--- config.mk ---
export PLATFORM = ihp-sg13g2
export DESIGN_NAME = pc_fetch_unit
export DESIGN_NICKNAME = d
export VERILOG_FILES = /design/src/rtl/pc_fetch_unit.sv
export SDC_FILE = /design/constraint.sdc
export NUM_CORES = 1
export LEC_CHECK = 0
export BUFFER_PORTS_ARGS = -buffer_cell sg13g2_buf_2
export CORE_UTILIZATION = 45
export DETAILED_ROUTE_END_ITERATION = 8
export PLACE_DENSITY = 0.8
export SETUP_SLACK_MARGIN = 0.1
export SLEW_MARGIN = 20
export SYNTH_ARGS = -nofsm -noshare
export SYNTH_HDL_FRONTEND = slang
export SYNTH_SLANG_ARGS = --single-unit
--- constraint.sdc ---
create_clock -name clk -period 2.5 [get_ports clk]
set_input_delay 0.125 -clock clk [delete_from_list [all_inputs] [get_ports clk]]
set_output_delay 0.125 -clock clk [all_outputs]
set_load 0.05 [all_outputs]
--- src/rtl/pc_fetch_unit.sv ---
// pc_fetch_unit: PC register plus instruction fetch over a req/ready port, committing the next PC on retire
module pc_fetch_unit #(
    parameter logic [31:0] RESET_PC      = 32'h0000_0000,
    parameter int          FETCH_TIMEOUT = 16
) (
    input  logic        clk,
    input  logic        rst_n,
    output logic        im_req_o,
    output logic [31:0] im_addr_o,
    input  logic        im_ready_i,
    input  logic [31:0] im_rdata_i,
    output logic [31:0] instr_o,
    output logic        instr_valid_o,
    output logic [31:0] pc_o,
    output logic [31:0] pc_plus4_o,
    input  logic        exec_done_i,
    input  logic [1:0]  npc_op_i,
    input  logic        jump_i,
    input  logic        br_taken_i,
    input  logic [31:0] rs_data_i,
    output logic        fault_o
);
    localparam int CW = $clog2(FETCH_TIMEOUT + 1);

    typedef enum logic [1:0] {S_BOOT, S_FETCH, S_EXEC, S_HALT} state_e;

    state_e        state_q, state_d;
    logic [31:0]   pc_q, instr_q;
    logic [CW-1:0] cnt_q;
    logic [31:0]   plus4, br_target, next_pc;
    logic          fetch_hit, retire, misaligned, timed_out;

    assign plus4      = pc_q + 32'd4;
    assign br_target  = plus4 + {{14{instr_q[15]}}, instr_q[15:0], 2'b00};
    assign fetch_hit  = state_q == S_FETCH && im_ready_i;
    assign retire     = state_q == S_EXEC && exec_done_i;
    assign misaligned = next_pc[1:0] != 2'b00;
    assign timed_out  = cnt_q == CW'(FETCH_TIMEOUT - 1);

    // next PC selection; reserved op 11 falls back to sequential
    always_comb begin
        next_pc = npc_op_i == 2'b01 ? (br_taken_i ? br_target : plus4) :
                  npc_op_i == 2'b10 ? (jump_i ? {plus4[31:28], instr_q[25:0], 2'b00} : rs_data_i) :
                  plus4;
    end

    // state register
    always_ff @(posedge clk or negedge rst_n) begin
        if (!rst_n) state_q <= S_BOOT;
        else        state_q <= state_d;
    end

    // next-state logic; a ready response wins over a timeout in the same cycle
    always_comb begin
        state_d = state_q;
        case (state_q)
            S_BOOT:  state_d = S_FETCH;
            S_FETCH: state_d = im_ready_i ? S_EXEC : (timed_out ? S_HALT : S_FETCH);
            S_EXEC:  state_d = exec_done_i ? (misaligned ? S_HALT : S_FETCH) : S_EXEC;
            default: state_d = S_HALT;
        endcase
    end

    // outputs decoded from state
    always_comb begin
        im_req_o      = state_q == S_FETCH;
        instr_valid_o = state_q == S_EXEC;
        fault_o       = state_q == S_HALT;
    end

    // PC, fetched word and wait counter; a misaligned target leaves PC untouched
    always_ff @(posedge clk or negedge rst_n) begin
        if (!rst_n) begin
            pc_q    <= RESET_PC;
            instr_q <= 32'd0;
            cnt_q   <= '0;
        end else begin
            pc_q    <= retire && !misaligned ? next_pc : pc_q;
            instr_q <= fetch_hit ? im_rdata_i : instr_q;
            cnt_q   <= state_q == S_FETCH && !im_ready_i ? cnt_q + 1'b1 : '0;
        end
    end

    assign im_addr_o  = pc_q;
    assign pc_o       = pc_q;
    assign pc_plus4_o = plus4;
    assign instr_o    = instr_q;
endmodule

Word level (Yosys, flattened, before mapping)
Index checks and enable logic that the tools add are counted.

Flip-flop bits (word level): 71. Latch bits: 0. Memory bits (writable): 0. Memory bits (read-only): 0. Bits of input ports: 72. Output and inout bits: 131. Memories: 0.

$add $sub $neg: 3. Multipliers: 0. Divide/modulo/power cells: 0. Magnitude comparators: 0. Eq/ne operators: 6. Shift operators: 0. Muxes and demuxes: 10. Bitwise gates (word level): 0. Reduce and logical (&&, ||, !) cells: 8.

Operator list (count): 2-to-1 mux 32 bit (4); adder 32 x 3 -> 32 bit (second input constant) (1); adder 32 bit (1); 2-to-1 mux 2 bit (4); equality test 2 bit (second input constant) (3); case mux 2 bit (3 select lines) (1); adder 5 x 1 -> 5 bit (second input constant) (1); equality test 5 x 4 -> 1 bit (second input constant) (1); 2-to-1 mux 5 bit (1); equality test 2 x 1 -> 1 bit (second input constant) (2); logical AND 1 bit (4); logical NOT 1 bit (2); logical NOT 2 bit (1); nonzero test 2 bit (1).

Logic depth before layout (Yosys ltp)
Gate-level depths: netlist (run 1).

Depth in word-level cells: 8. Gate-level depth with buffers: 18. Gate-level depth less buffers: 13.

Worst setup path before layout (run 1)
OpenSTA, ideal clock, no wires.

Path type: reg-to-reg. From: register pc_q[3] (netlist: im_addr_o[3]). To: register pc_q[28] (netlist: im_addr_o[28]). Data arrival time: 2.698 ns. Data required time: 2.362 ns. Path slack: -0.336 ns. Stages on the path, launching flop included: 18. Clock period less this slack: 2.836 ns. Cells stage by stage: dfrbpq_1 -> buf_16 -> nand4_1 -> buf_4 -> xnor2_1 -> and2_1 -> nor3_2 -> a221oi_1 -> buf_4 -> o21ai_1 -> buf_4 -> a21oi_2 -> o21ai_1 -> buf_4 -> a221oi_1 -> o21ai_1 -> mux2_1 -> a221oi_1.

Longest elaborated chain between the ends: 4.

RTL lines: start, declared (RTL line 28) `logic [31:0] pc_q, instr_q;`; start signal, assigned (RTL line 78) `pc_q <= retire && !misaligned ? next_pc : pc_q;`; adder 32 x 3 -> 32 bit (RTL line 33) `assign plus4 = pc_q + 32'd4;`; via pc_plus4_o[6] (RTL line 15) `output logic [31:0] pc_plus4_o,`; adder 32 bit (RTL line 34) `assign br_target = plus4 + {{14{instr_q[15]}}, instr_q[15:0], 2'b00};`; 2-to-1 mux 32 bit (2 in series) (RTL line 42) `next_pc = npc_op_i == 2'b01 ? (br_taken_i ? br_target : plus4) :`.

The timed path passes the listed nets, and every way through them passes these cells. A chain may end at the register's enable or synchronous reset.

Final worst setup path (run 1)
From: register pc_q[2] (netlist: im_addr_o[2]). To: register pc_q[31] (netlist: im_addr_o[31]).

Longest elaborated chain between the ends: 4.

RTL lines (RTL line): adder 32 x 3 -> 32 bit (*) (33); adder 32 bit / 2-to-1 mux 32 bit (equally long branches) (34, 43); 2-to-1 mux 32 bit (on tied branches) (42, 43); 2-to-1 mux 32 bit (*) (42).

Every way passes the cells marked *; elsewhere a longest branch is shown, timed or not.

==> metrics.csv, run 1 <==
metric,value,unit
RSZ-0062 raised after global routing,yes,
"Warnings, synthesis",1,
Net Sw Frac,0.172,
Sequential Area,3500,sq um
Pins Over Slew Limit,0,
final instance area,15700,sq um
Die Y,200,microns
peak supply drop,0.0109,V
largest net degree at the start of global routing,17,
vias in the first global route,7553,
Worst-Margin Slew,0.432,ns
setup ws final,0.101,ns
sequential fraction of the synthesis area,0.285,
Crit path required time,2.68,ns
Gate Count Post-Synth,939,
Mapped Nets,1011,
P_sw,536,uW
Seq pwr share,0.485,
Hold/Removal Path Class,in -> reg,
fillers,1443,
GRT overflow,0,
Synth Flop Type,dfrbpq_1,
final setup fails,0,
PortBufs,202,
Sink Count,71,
P_leak,790,nW
initial core utilization,0.458,
Post-DRT Antenna Nets,0,
Worst Setup End Kind,flop,
Placed Instances,1150,
Routed WL,36800,microns
synthesized area,12200,sq um
post-route insts no fill,1254,
Die ar.,39900,sq um
TritonCTS clock tree,done,
synthesized flop and latch total,71,
core area,26700,sq um
I/O pin count,203,
Mapped Avg Cell Area,13.0,sq um
Num CTS Buffers,17,
Post-Route Utilization,0.590,
WP data arrival,2.58,ns
ANT cells,0,
CTS H-Tree Depth,4,
dpl ws,-0.0824,ns
Final nets,1314,
"Distinct cells, synth",41,
CTS root buf,buf_8,
final hold violations,0,
failing checks,fanout limit,
Tap Count,0,
Die X,200,microns
row count,43,
relative slew slack,0.828,
Post-DP HPWL,28200,microns
Area Overhead vs Synth,28.8,%
Pint,2.58,mW
Crit Path Max Fanout,8,
fraction of layout cells with a size suffix above 1,0.246,
initial antenna violation count,0,
Max Cap Viol,0,
Clock Skew,0.0140,ns
DRC,0,
max-fanout violation count,1,
fmax,0.417,GHz
worst-skew pair later-pin latency,0.31,ns
WL/cell,29.3,microns
gpl congestion,0.596,
Pre-antenna DRT Iters,5,
Longest Clk Path Bufs,2,
first-pass GRT wire length,53700,microns
status,"complete, but fails checks",
crit path kind,reg -> reg,
Worst-path clk slew,0.03,ns
initial drt markers,707,
Clock power frac,0.459,
startpoint types,flop,
fin crit period,2.40,ns
Logic pwr share,0.056,
Vias per Instance,6.47,
vias,8109,
area of the multi-input gates,7460,sq um
DP Area,13900,sq um
fin crit share,0.960,
Total GRT Usage,0.118,
power density over the cells,198,nW/um^2
-- per-stage QoR --
step	hold WS [ns]	TNS, ns	total power, mW
6_report	0.0190	0	3.12
5_1_grt	0.00308	-0.00875	3.20
4_1_cts	0.0000176	0	3.14
3_5_place_dp	0.298	-0.330	1.68
3_3_place_gp	0.292	0	1.67
2_1_floorplan	0.204	-0.952	1.59
-- logic make-up after synthesis --
family	count (synthesis)	synth area share
buf+inv	171	0.118
flops	71	0.285
xor+xnor	56	0.0666
mux	54	0.0804
compound gates	210	0.173
simple gates	377	0.277
-- cell usage in the layout, fill, tap and decap left out, types with 24 or more instances in the layout --
master / Yosys / final
a21oi_1: 54 / 51
a22oi_1: 34 / 34
buf_1: 96 / 161
buf_2: 6 / 220
dfrbpq_1: 71 / 57
inv_1: 45 / 54
mux2_1: 53 / 53
nand2_1: 77 / 76
nand2b_1: 25 / 24
nand3_1: 44 / 44
nor2_1: 82 / 79
nor3_1: 31 / 26
o21ai_1: 90 / 90
xnor2_1: 38 / 38
-- critical path, stage by stage (launching register included) --
cell      delay [ns]
dfrbpq_2        0.21
and4_2          0.28
buf_8           0.11
nand4_1         0.15
a22oi_1         0.19
o21ai_1         0.11
a221oi_1        0.22
buf_1           0.13
buf_2           0.09
nand2b_1        0.09
and4_1          0.19
nand4_1         0.12
o21ai_1         0.07
o21ai_1         0.10
mux2_1          0.15
a22oi_1         0.07
-- area by class of cell --
type / instances / share of cell area
Inverter: 47 / 0.0165
Multi-Input combinational cell: 697 / 0.474
Clock buffer: 22 / 0.0499
Sequential cell: 71 / 0.223
Clock inverter: 9 / 0.00311
Timing Repair Buffer: 408 / 0.233
-- registers in the layout, indices dropped and copies added, names as in the netlist --
register	flops
im_addr_o	32
instr_o	32
cnt_q	5
state_q	2
-- power groups by stage --
| stage | logic [mW] | clock network, mW | registers, mW |
|---|---|---|---|
| floorplan | 0.0636 | 0 | 1.53 |
| global placement | 0.147 | 0 | 1.53 |
| detailed placement | 0.150 | 0 | 1.53 |
| CTS | 0.171 | 1.45 | 1.51 |
| global route | 0.189 | 1.50 | 1.51 |
| finish | 0.175 | 1.43 | 1.51 |
-- metal layers --
layer / vias up / GRT usage / wire (microns)
Metal5: - / 0 / 92
Metal3: 464 / 0.192 / 16600
Metal1: 3905 / - / -
Metal4: 9 / 0.00568 / 2880
Metal2: 3731 / 0.283 / 17200
-- final timing paths --
| kind | cells past startpoint | from | slack [ns] | endpoint |
|---|---|---|---|---|
| min | 2 | im_rdata_i[19] | 0.02 | instr_o[19] |
| min reg2reg | 1 | instr_o[29] | 0.31 | instr_o[29] |
| max reg2reg | 15 | im_addr_o[2] | 0.10 | im_addr_o[31] |
| max | 15 | im_addr_o[2] | 0.10 | im_addr_o[31] |
| max in group asynchronous | 4 | rst_n | 1.64 | instr_o[10] |
| min in group asynchronous | 1 | rst_n | 0.06 | im_addr_o[1] |
-- synth_stat cells, types with 6 or more instances --
cell | instances | area (sq um)
a21o_1 | 13 | 165
a21oi_1 | 54 | 490
a221oi_1 | 16 | 232
a22oi_1 | 34 | 369
and2_1 | 24 | 218
and3_1 | 6 | 76.2
and4_1 | 7 | 102
buf_1 | 96 | 697
buf_2 | 6 | 54.4
buf_4 | 15 | 218
dfrbpq_1 | 71 | 3480
inv_1 | 45 | 245
mux2_1 | 53 | 962
nand2_1 | 77 | 559
nand2b_1 | 25 | 227
nand3_1 | 44 | 399
nand4_1 | 21 | 229
nor2_1 | 82 | 595
nor2b_1 | 9 | 81.6
nor3_1 | 31 | 281
nor4_1 | 19 | 207
o21ai_1 | 90 | 816
xnor2_1 | 38 | 552
xor2_1 | 18 | 261
-- timing repair --
| item | in CTS | in global routing |
|---|---|---|
| resized for setup | 3 | 47 |
| pin swaps | 4 | 47 |
| endpoints found under the hold margin | 22 | 0 |
| setup buffers | 8 | 42 |
| setup endpoints to repair | 19 | 21 |
| hold buffers | 23 | 0 |
No activity file was read; power rests on OpenSTA's default activity.
==> inputs of run 2 (changes only) <==
--- a/config.mk
+++ b/config.mk
@@ -8,5 +8,7 @@
 export BUFFER_PORTS_ARGS = -buffer_cell sg13g2_buf_2
-export CORE_UTILIZATION = 45
+export CELL_PAD_IN_SITES_DETAIL_PLACEMENT = 0
+export CELL_PAD_IN_SITES_GLOBAL_PLACEMENT = 2
+export CORE_UTILIZATION = 30
 export DETAILED_ROUTE_END_ITERATION = 8
-export PLACE_DENSITY = 0.8
+export PLACE_DENSITY = 0.87
 export SETUP_SLACK_MARGIN = 0.1
==> constraint.sdc (replaced) <==
create_clock -name clk -period 2.5 [get_ports clk]
set_input_delay 0.25 -clock clk [delete_from_list [all_inputs] [get_ports clk]]
set_output_delay 0.25 -clock clk [all_outputs]
set_load 0.05 [all_outputs]
==> metrics.csv, run 2 (synthesis gave the netlist of run 1 again) <==
metric,value,unit,change
Tap Count,0,,unchanged
first-pass GRT wire length,57600,microns,+7.3%
peak supply drop,0.00933,V,-15%
Pins Over Slew Limit,0,,unchanged
Vias per Instance,6.19,,-4.2%
ANT cells,0,,unchanged
CTS H-Tree Depth,4,,unchanged
DRC,0,,unchanged
Post-DP HPWL,32000,microns,+13%
Hold/Removal Path Class,in -> reg,,
WL/cell,31.8,microns,+8.4%
fin crit period,2.35,ns,-0.0455 ns
Longest Clk Path Bufs,2,,unchanged
Max Cap Viol,0,,unchanged
Num CTS Buffers,17,,unchanged
worst hold margin,0.118,ns,+0.0994 ns
PortBufs,202,,unchanged
fraction of layout cells with a size suffix above 1,0.247,,+0.000994
Fin Setup TNS,0,ns,unchanged
dpl ws,-0.0518,ns,+0.0306 ns
Area Overhead vs Synth,26.9,%,
startpoint types,flop,,
DP Area,14000,sq um,+0.86%
WP data arrival,2.51,ns,-0.07 ns
CTS root buf,buf_8,,
initial drt markers,548,,-22%
Worst-Margin Slew,0.540,ns,+0.109 ns
Crit Path Max Fanout,5,,-3
Metal2 wire length,19400,microns,+13%
Metal4 WL,1570,microns,-45%
setup ws final,0.146,ns,+0.0455 ns
Worst Setup End Kind,flop,,
max-fanout violation count,1,,unchanged
fillers,2676,,+85%
master of the slowest instance on the critical path,a221oi_1,,
Pre-antenna DRT Iters,5,,unchanged
failing checks,fanout limit,,
"slowest stage delay, CP",0.25,ns,-0.03 ns
Post-DRT Antenna Nets,0,,unchanged
relative slew slack,0.784,,-0.0434
Die X,237,microns,+19%
fin crit share,0.941,,-0.0182
initial core utilization,0.309,,-0.149
largest net degree at the start of global routing,17,,unchanged
initial antenna violation count,0,,unchanged
core area,39500,sq um,+48%
Clock Skew,0.00600,ns,-0.00796 ns
final setup fails,0,,unchanged
GRT overflow,0,,unchanged
vias,7760,,-4.3%
crit path kind,reg -> reg,,
Final nets,1312,,-0.15%
RSZ-0062 raised after global routing,yes,,
Die ar.,56000,sq um,+41%
P_leak,1560,nW,+97%
Metal3 wire length,18800,microns,+13%
power density over the cells,202,nW/um^2,+1.7%
CTS Hold Buffers Added,0,,-100%
row count,52,,+21%
"commonest non-fill, non-tap cell in the layout",buf_2,,
TritonCTS clock tree,done,,
final hold violations,0,,unchanged
final instance area,15500,sq um,-1.5%
critical path cell sequence,nand4_1 > buf_2 > buf_8 > nor4_2 > buf_2 > a21oi_2 > a221oi_1 > and3_1 > o21ai_1 > a21oi_2 > o21ai_1 > a221oi_1 > o21ai_1 > mux2_1 > a221oi_1,,
Worst-path clk slew,0.03,ns,about the same
"Power, Total",3.13,mW,+0.19%
"commonest non-fill, non-tap cells in the layout","buf_2 (223), buf_1 (180), o21ai_1 (90)",,
I/O pin count,203,,unchanged
gpl congestion,0.566,,-5.0%
status,"complete, but fails checks",,
Routed WL,39900,microns,+8.4%
Sink Count,71,,unchanged
worst-skew pair later-pin latency,0.30,ns,about the same
Die Y,237,microns,+19%
Total GRT Usage,0.0916,,-0.0261
vias in the first global route,7781,,+3.0%
fmax,0.425,GHz,+1.9%
Crit path required time,2.66,ns,-0.02 ns
## run 2: cell count changes in the layout (fill, tap and decap cells not counted), moves of 3 or more
cell	change
buf_1	+19
buf_2	+3
nor3_2	-3
nor3_1	+3
dlygate4sd3_1	-23
## run 2: path summary, 6_finish.rpt
path | start | endpoint | slack, ns | depth (start not counted)
max in group asynchronous | rst_n | im_addr_o[19] | 1.57 | 4
min | exec_done_i | state_q[0] | 0.12 | 3
max | im_addr_o[3] | im_addr_o[28] | 0.15 | 15
min in group asynchronous | rst_n | im_addr_o[0] | 0.16 | 1
min reg2reg | state_q[0] | state_q[1] | 0.30 | 2
max reg2reg | im_addr_o[3] | im_addr_o[28] | 0.15 | 15
## run 2: critical path: cells and delay by family (launching register included)
family / cells / cell delay, ns
buffers and inverters: 3 / 0.36
and+or+nand+nor: 3 / 0.44
DFF: 1 / 0.20
muxes: 1 / 0.15
AOI/OAI and AO/OA: 8 / 1.07
## run 2: final cells by class
cell class | instances | area (sq um) | share of cell area
timing repair buffer | 406 | 3440 | 0.222
multi-input combinational | 697 | 7450 | 0.481
inverter | 47 | 259 | 0.0167
sequential | 71 | 3500 | 0.226
clock buffer | 23 | 793 | 0.0512
clock inverter | 9 | 49.0 | 0.00316
## run 2: repair_timing
item | CTS | global route
setup endpoints to repair | 14 | 29
pin swaps | 10 | 38
resized for setup | 8 | 30
setup buffers | 16 | 44
## run 2: report_power, final
group | switching [mW] | total, mW | internal [mW]
combinational | 0.0923 | 0.154 | 0.0614
clock | 0.462 | 1.46 | 0.995
sequential | 0 | 1.51 | 1.51
## run 2: metal layers
layer / share of wire / track usage / up-vias
Metal5: 0.0022 / 0 / -
Metal4: 0.039 / 0.00178 / 8
Metal3: 0.47 / 0.158 / 235
Metal2: 0.49 / 0.212 / 3630
Metal1: - / - / 3887
## run 2: stage by stage
step / instances / utilization
final: 1253 / 0.392
after global routing: 1253 / 0.392
after CTS: 1209 / 0.380
after detailed placement: 1161 / 0.354
after global placement: 1161 / 0.354
after floorplan: 939 / -
==> inputs of run 3 (changes only) <==
CORE_ASPECT_RATIO = 0.6   (was unset)
==> metrics.csv, run 3 (synthesis gave the netlist of run 1 again) <==
metric,value,unit,change
status,"complete, but fails checks",,
failing checks,fanout limit,,
WL/cell,32.8,microns,+2.9%
DRC,0,,unchanged
Sink Count,71,,unchanged
"commonest non-fill, non-tap cells in the layout","buf_2 (222), buf_1 (192), o21ai_1 (90)",,
relative slew slack,0.784,,about the same
Fin Setup TNS,0,ns,unchanged
Crit Path Max Fanout,4,,-1
PortBufs,202,,unchanged
P_leak,1540,nW,-0.84%
Area Overhead vs Synth,29.2,%,
initial core utilization,0.310,,+0.00154
Seq pwr share,0.486,,+0.002
CP dominant cell by count,buf_2,,
first-pass GRT wire length,60200,microns,+4.7%
Worst-Margin Slew,0.541,ns,+0.000230 ns
Die ar.,56500,sq um,+0.83%
Routed WL,41600,microns,+4.4%
fraction of layout cells with a size suffix above 1,0.253,,+0.00595
master of the slowest instance on the critical path,and4_2,,
gpl congestion,0.590,,+4.1%
initial drt markers,516,,-5.8%
Die X,295,microns,+25%
fmax,0.402,GHz,-5.3%
RSZ-0062 raised after global routing,yes,,
critical path cell sequence,and4_2 > buf_8 > buf_8 > and4_2 > a221oi_1 > buf_2 > nor3_2 > a221oi_1 > buf_4 > o21ai_1 > buf_2 > buf_2 > a22oi_1 > a21o_1 > xor2_1 > buf_1 > nor4_2 > nor2_1 > o21ai_1,,
vias,7811,,+0.66%
initial antenna violation count,0,,unchanged
Post-DP HPWL,34000,microns,+6.3%
Total GRT Usage,0.0947,,+0.00307
CTS root buf,buf_8,,
hold path startpoint,im_ready_i,,
Hold/Removal Path Class,in -> reg,,
Tap Count,0,,unchanged
R2R Setup Slk,0.01,ns,-0.13 ns
startpoint types,flop,,
"commonest non-fill, non-tap cell in the layout",buf_2,,
Worst-path clk slew,0.03,ns,about the same
fin crit period,2.49,ns,+0.132 ns
Post-DRT Antenna Nets,0,,unchanged
CP Launch Point,im_addr_o[5],,
crit path kind,reg -> reg,,
final setup fails,0,,unchanged
Pint,2.56,mW,-0.33%
Metal3 wire length,22400,microns,+19%
dpl ws,-0.173,ns,-0.121 ns
worst reg2reg path endpoint,im_addr_o[15],,
Final nets,1332,,+1.5%
Max Cap Viol,0,,unchanged
setup ws final,0.0139,ns,-0.132 ns
fin crit share,0.994,,+0.0529
WP data arrival,2.62,ns,+0.11 ns
worst-skew pair later-pin latency,0.30,ns,about the same
Longest Clk Path Bufs,2,,unchanged
GRT overflow,0,,unchanged
Metal2 wire length,18000,microns,-7.6%
Die Y,191,microns,-19%
CTS H-Tree Depth,4,,unchanged
Vias per Instance,6.15,,-0.77%
CTS Hold Buffers Added,0,,unchanged
I/O pin count,203,,unchanged
Num CTS Buffers,17,,unchanged
Crit path required time,2.64,ns,-0.02 ns
ANT cells,0,,unchanged
TritonCTS clock tree,done,,
max-fanout violation count,1,,unchanged
row count,40,,-23%
Logic pwr share,0.051,,+0.002
Hold Path End,state_q[0],,
core area,39300,sq um,-0.50%
R2R depth,19,,+4
worst reg2reg startpoint,im_addr_o[5],,
Pins Over Slew Limit,0,,unchanged
Metal4 WL,1250,microns,-20%
Clock power frac,0.463,,-0.003
power density over the cells,198,nW/um^2,-2.0%
vias in the first global route,8091,,+4.0%
P_sw,554,uW,about the same
final hold violations,0,,unchanged
"slowest stage delay, CP",0.24,ns,about the same
Worst Setup End Kind,flop,,
peak supply drop,0.00496,V,-47%
Clock Skew,0.00461,ns,-0.00139 ns
largest net degree at the start of global routing,17,,unchanged
Pre-antenna DRT Iters,7,,+2
Net Sw Frac,0.178,,+0.000423
hold path cells,2,,-1
[run 3: cell types whose count changed in the layout (fill, tap and decap cells not counted), sizes merged]
cell and delta:
buf +18
[run 3: stage by stage]
step	instance area [sq um]	instances	util	hold slack, ns	total power, mW
floorplan	12300	939	-	0.281	1.59
global placement	14100	1182	0.359	0.294	1.68
detailed placement	14100	1182	0.359	0.297	1.68
global route	15800	1271	0.401	0.111	3.20
finish	15800	1271	0.401	0.127	3.12
CTS	15300	1243	0.390	0.0940	3.13
[run 3: final cells by class]
cell class | instances | area, sq um
Sequential cell | 71 | 3500
Multi-Input combinational cell | 697 | 7500
Clock buffer | 21 | 778
Inverter | 47 | 259
Timing Repair Buffer | 426 | 3670
Clock inverter | 9 | 49.0
Fill cell | 2605 | 23600
[run 3: how the worst max path moves through the flow]
stage                     to  slack (ns)  cells after the start
2_1_floorplan  im_addr_o[28]       -0.18                     17
3_3_place_gp   im_addr_o[29]       -0.06                     14
3_5_place_dp   im_addr_o[29]       -0.17                     14
4_1_cts        im_addr_o[15]        0.08                     15
5_1_grt        im_addr_o[15]        -0.1                     17
6_report       im_addr_o[15]        0.01                     19
[run 3: timing repair]
item                       4_1_cts  5_1_grt
setup buffers                   31       28
setup endpoints to repair       22       24
resized for setup               23       38
pin swaps                       24       38
[run 3: per-layer routing]
metal	GRT usage	share of wire	vias up
Metal1	-	-	3931
Metal3	0.186	0.54	232
Metal2	0.189	0.43	3642
Metal5	0	0.0014	-
Metal4	0.00255	0.030	6
[run 3: power groups by stage]
stage | clock [mW] | combinational (mW) | sequential, mW
3_3_place_gp | 0 | 0.156 | 1.53
2_1_floorplan | 0 | 0.0636 | 1.53
5_1_grt | 1.51 | 0.174 | 1.51
4_1_cts | 1.46 | 0.158 | 1.51
6_report | 1.44 | 0.160 | 1.51
3_5_place_dp | 0 | 0.157 | 1.53
[run 3: critical path: cells and delay by family (launching register included)]
family                 cells  cell delay [ns]
AND/OR/NAND/NOR            5             0.62
buffers and inverters      7             0.73
flip-flops                 1             0.20
XOR/XNOR                   1             0.12
AO/OA/AOI/OAI              6             0.65
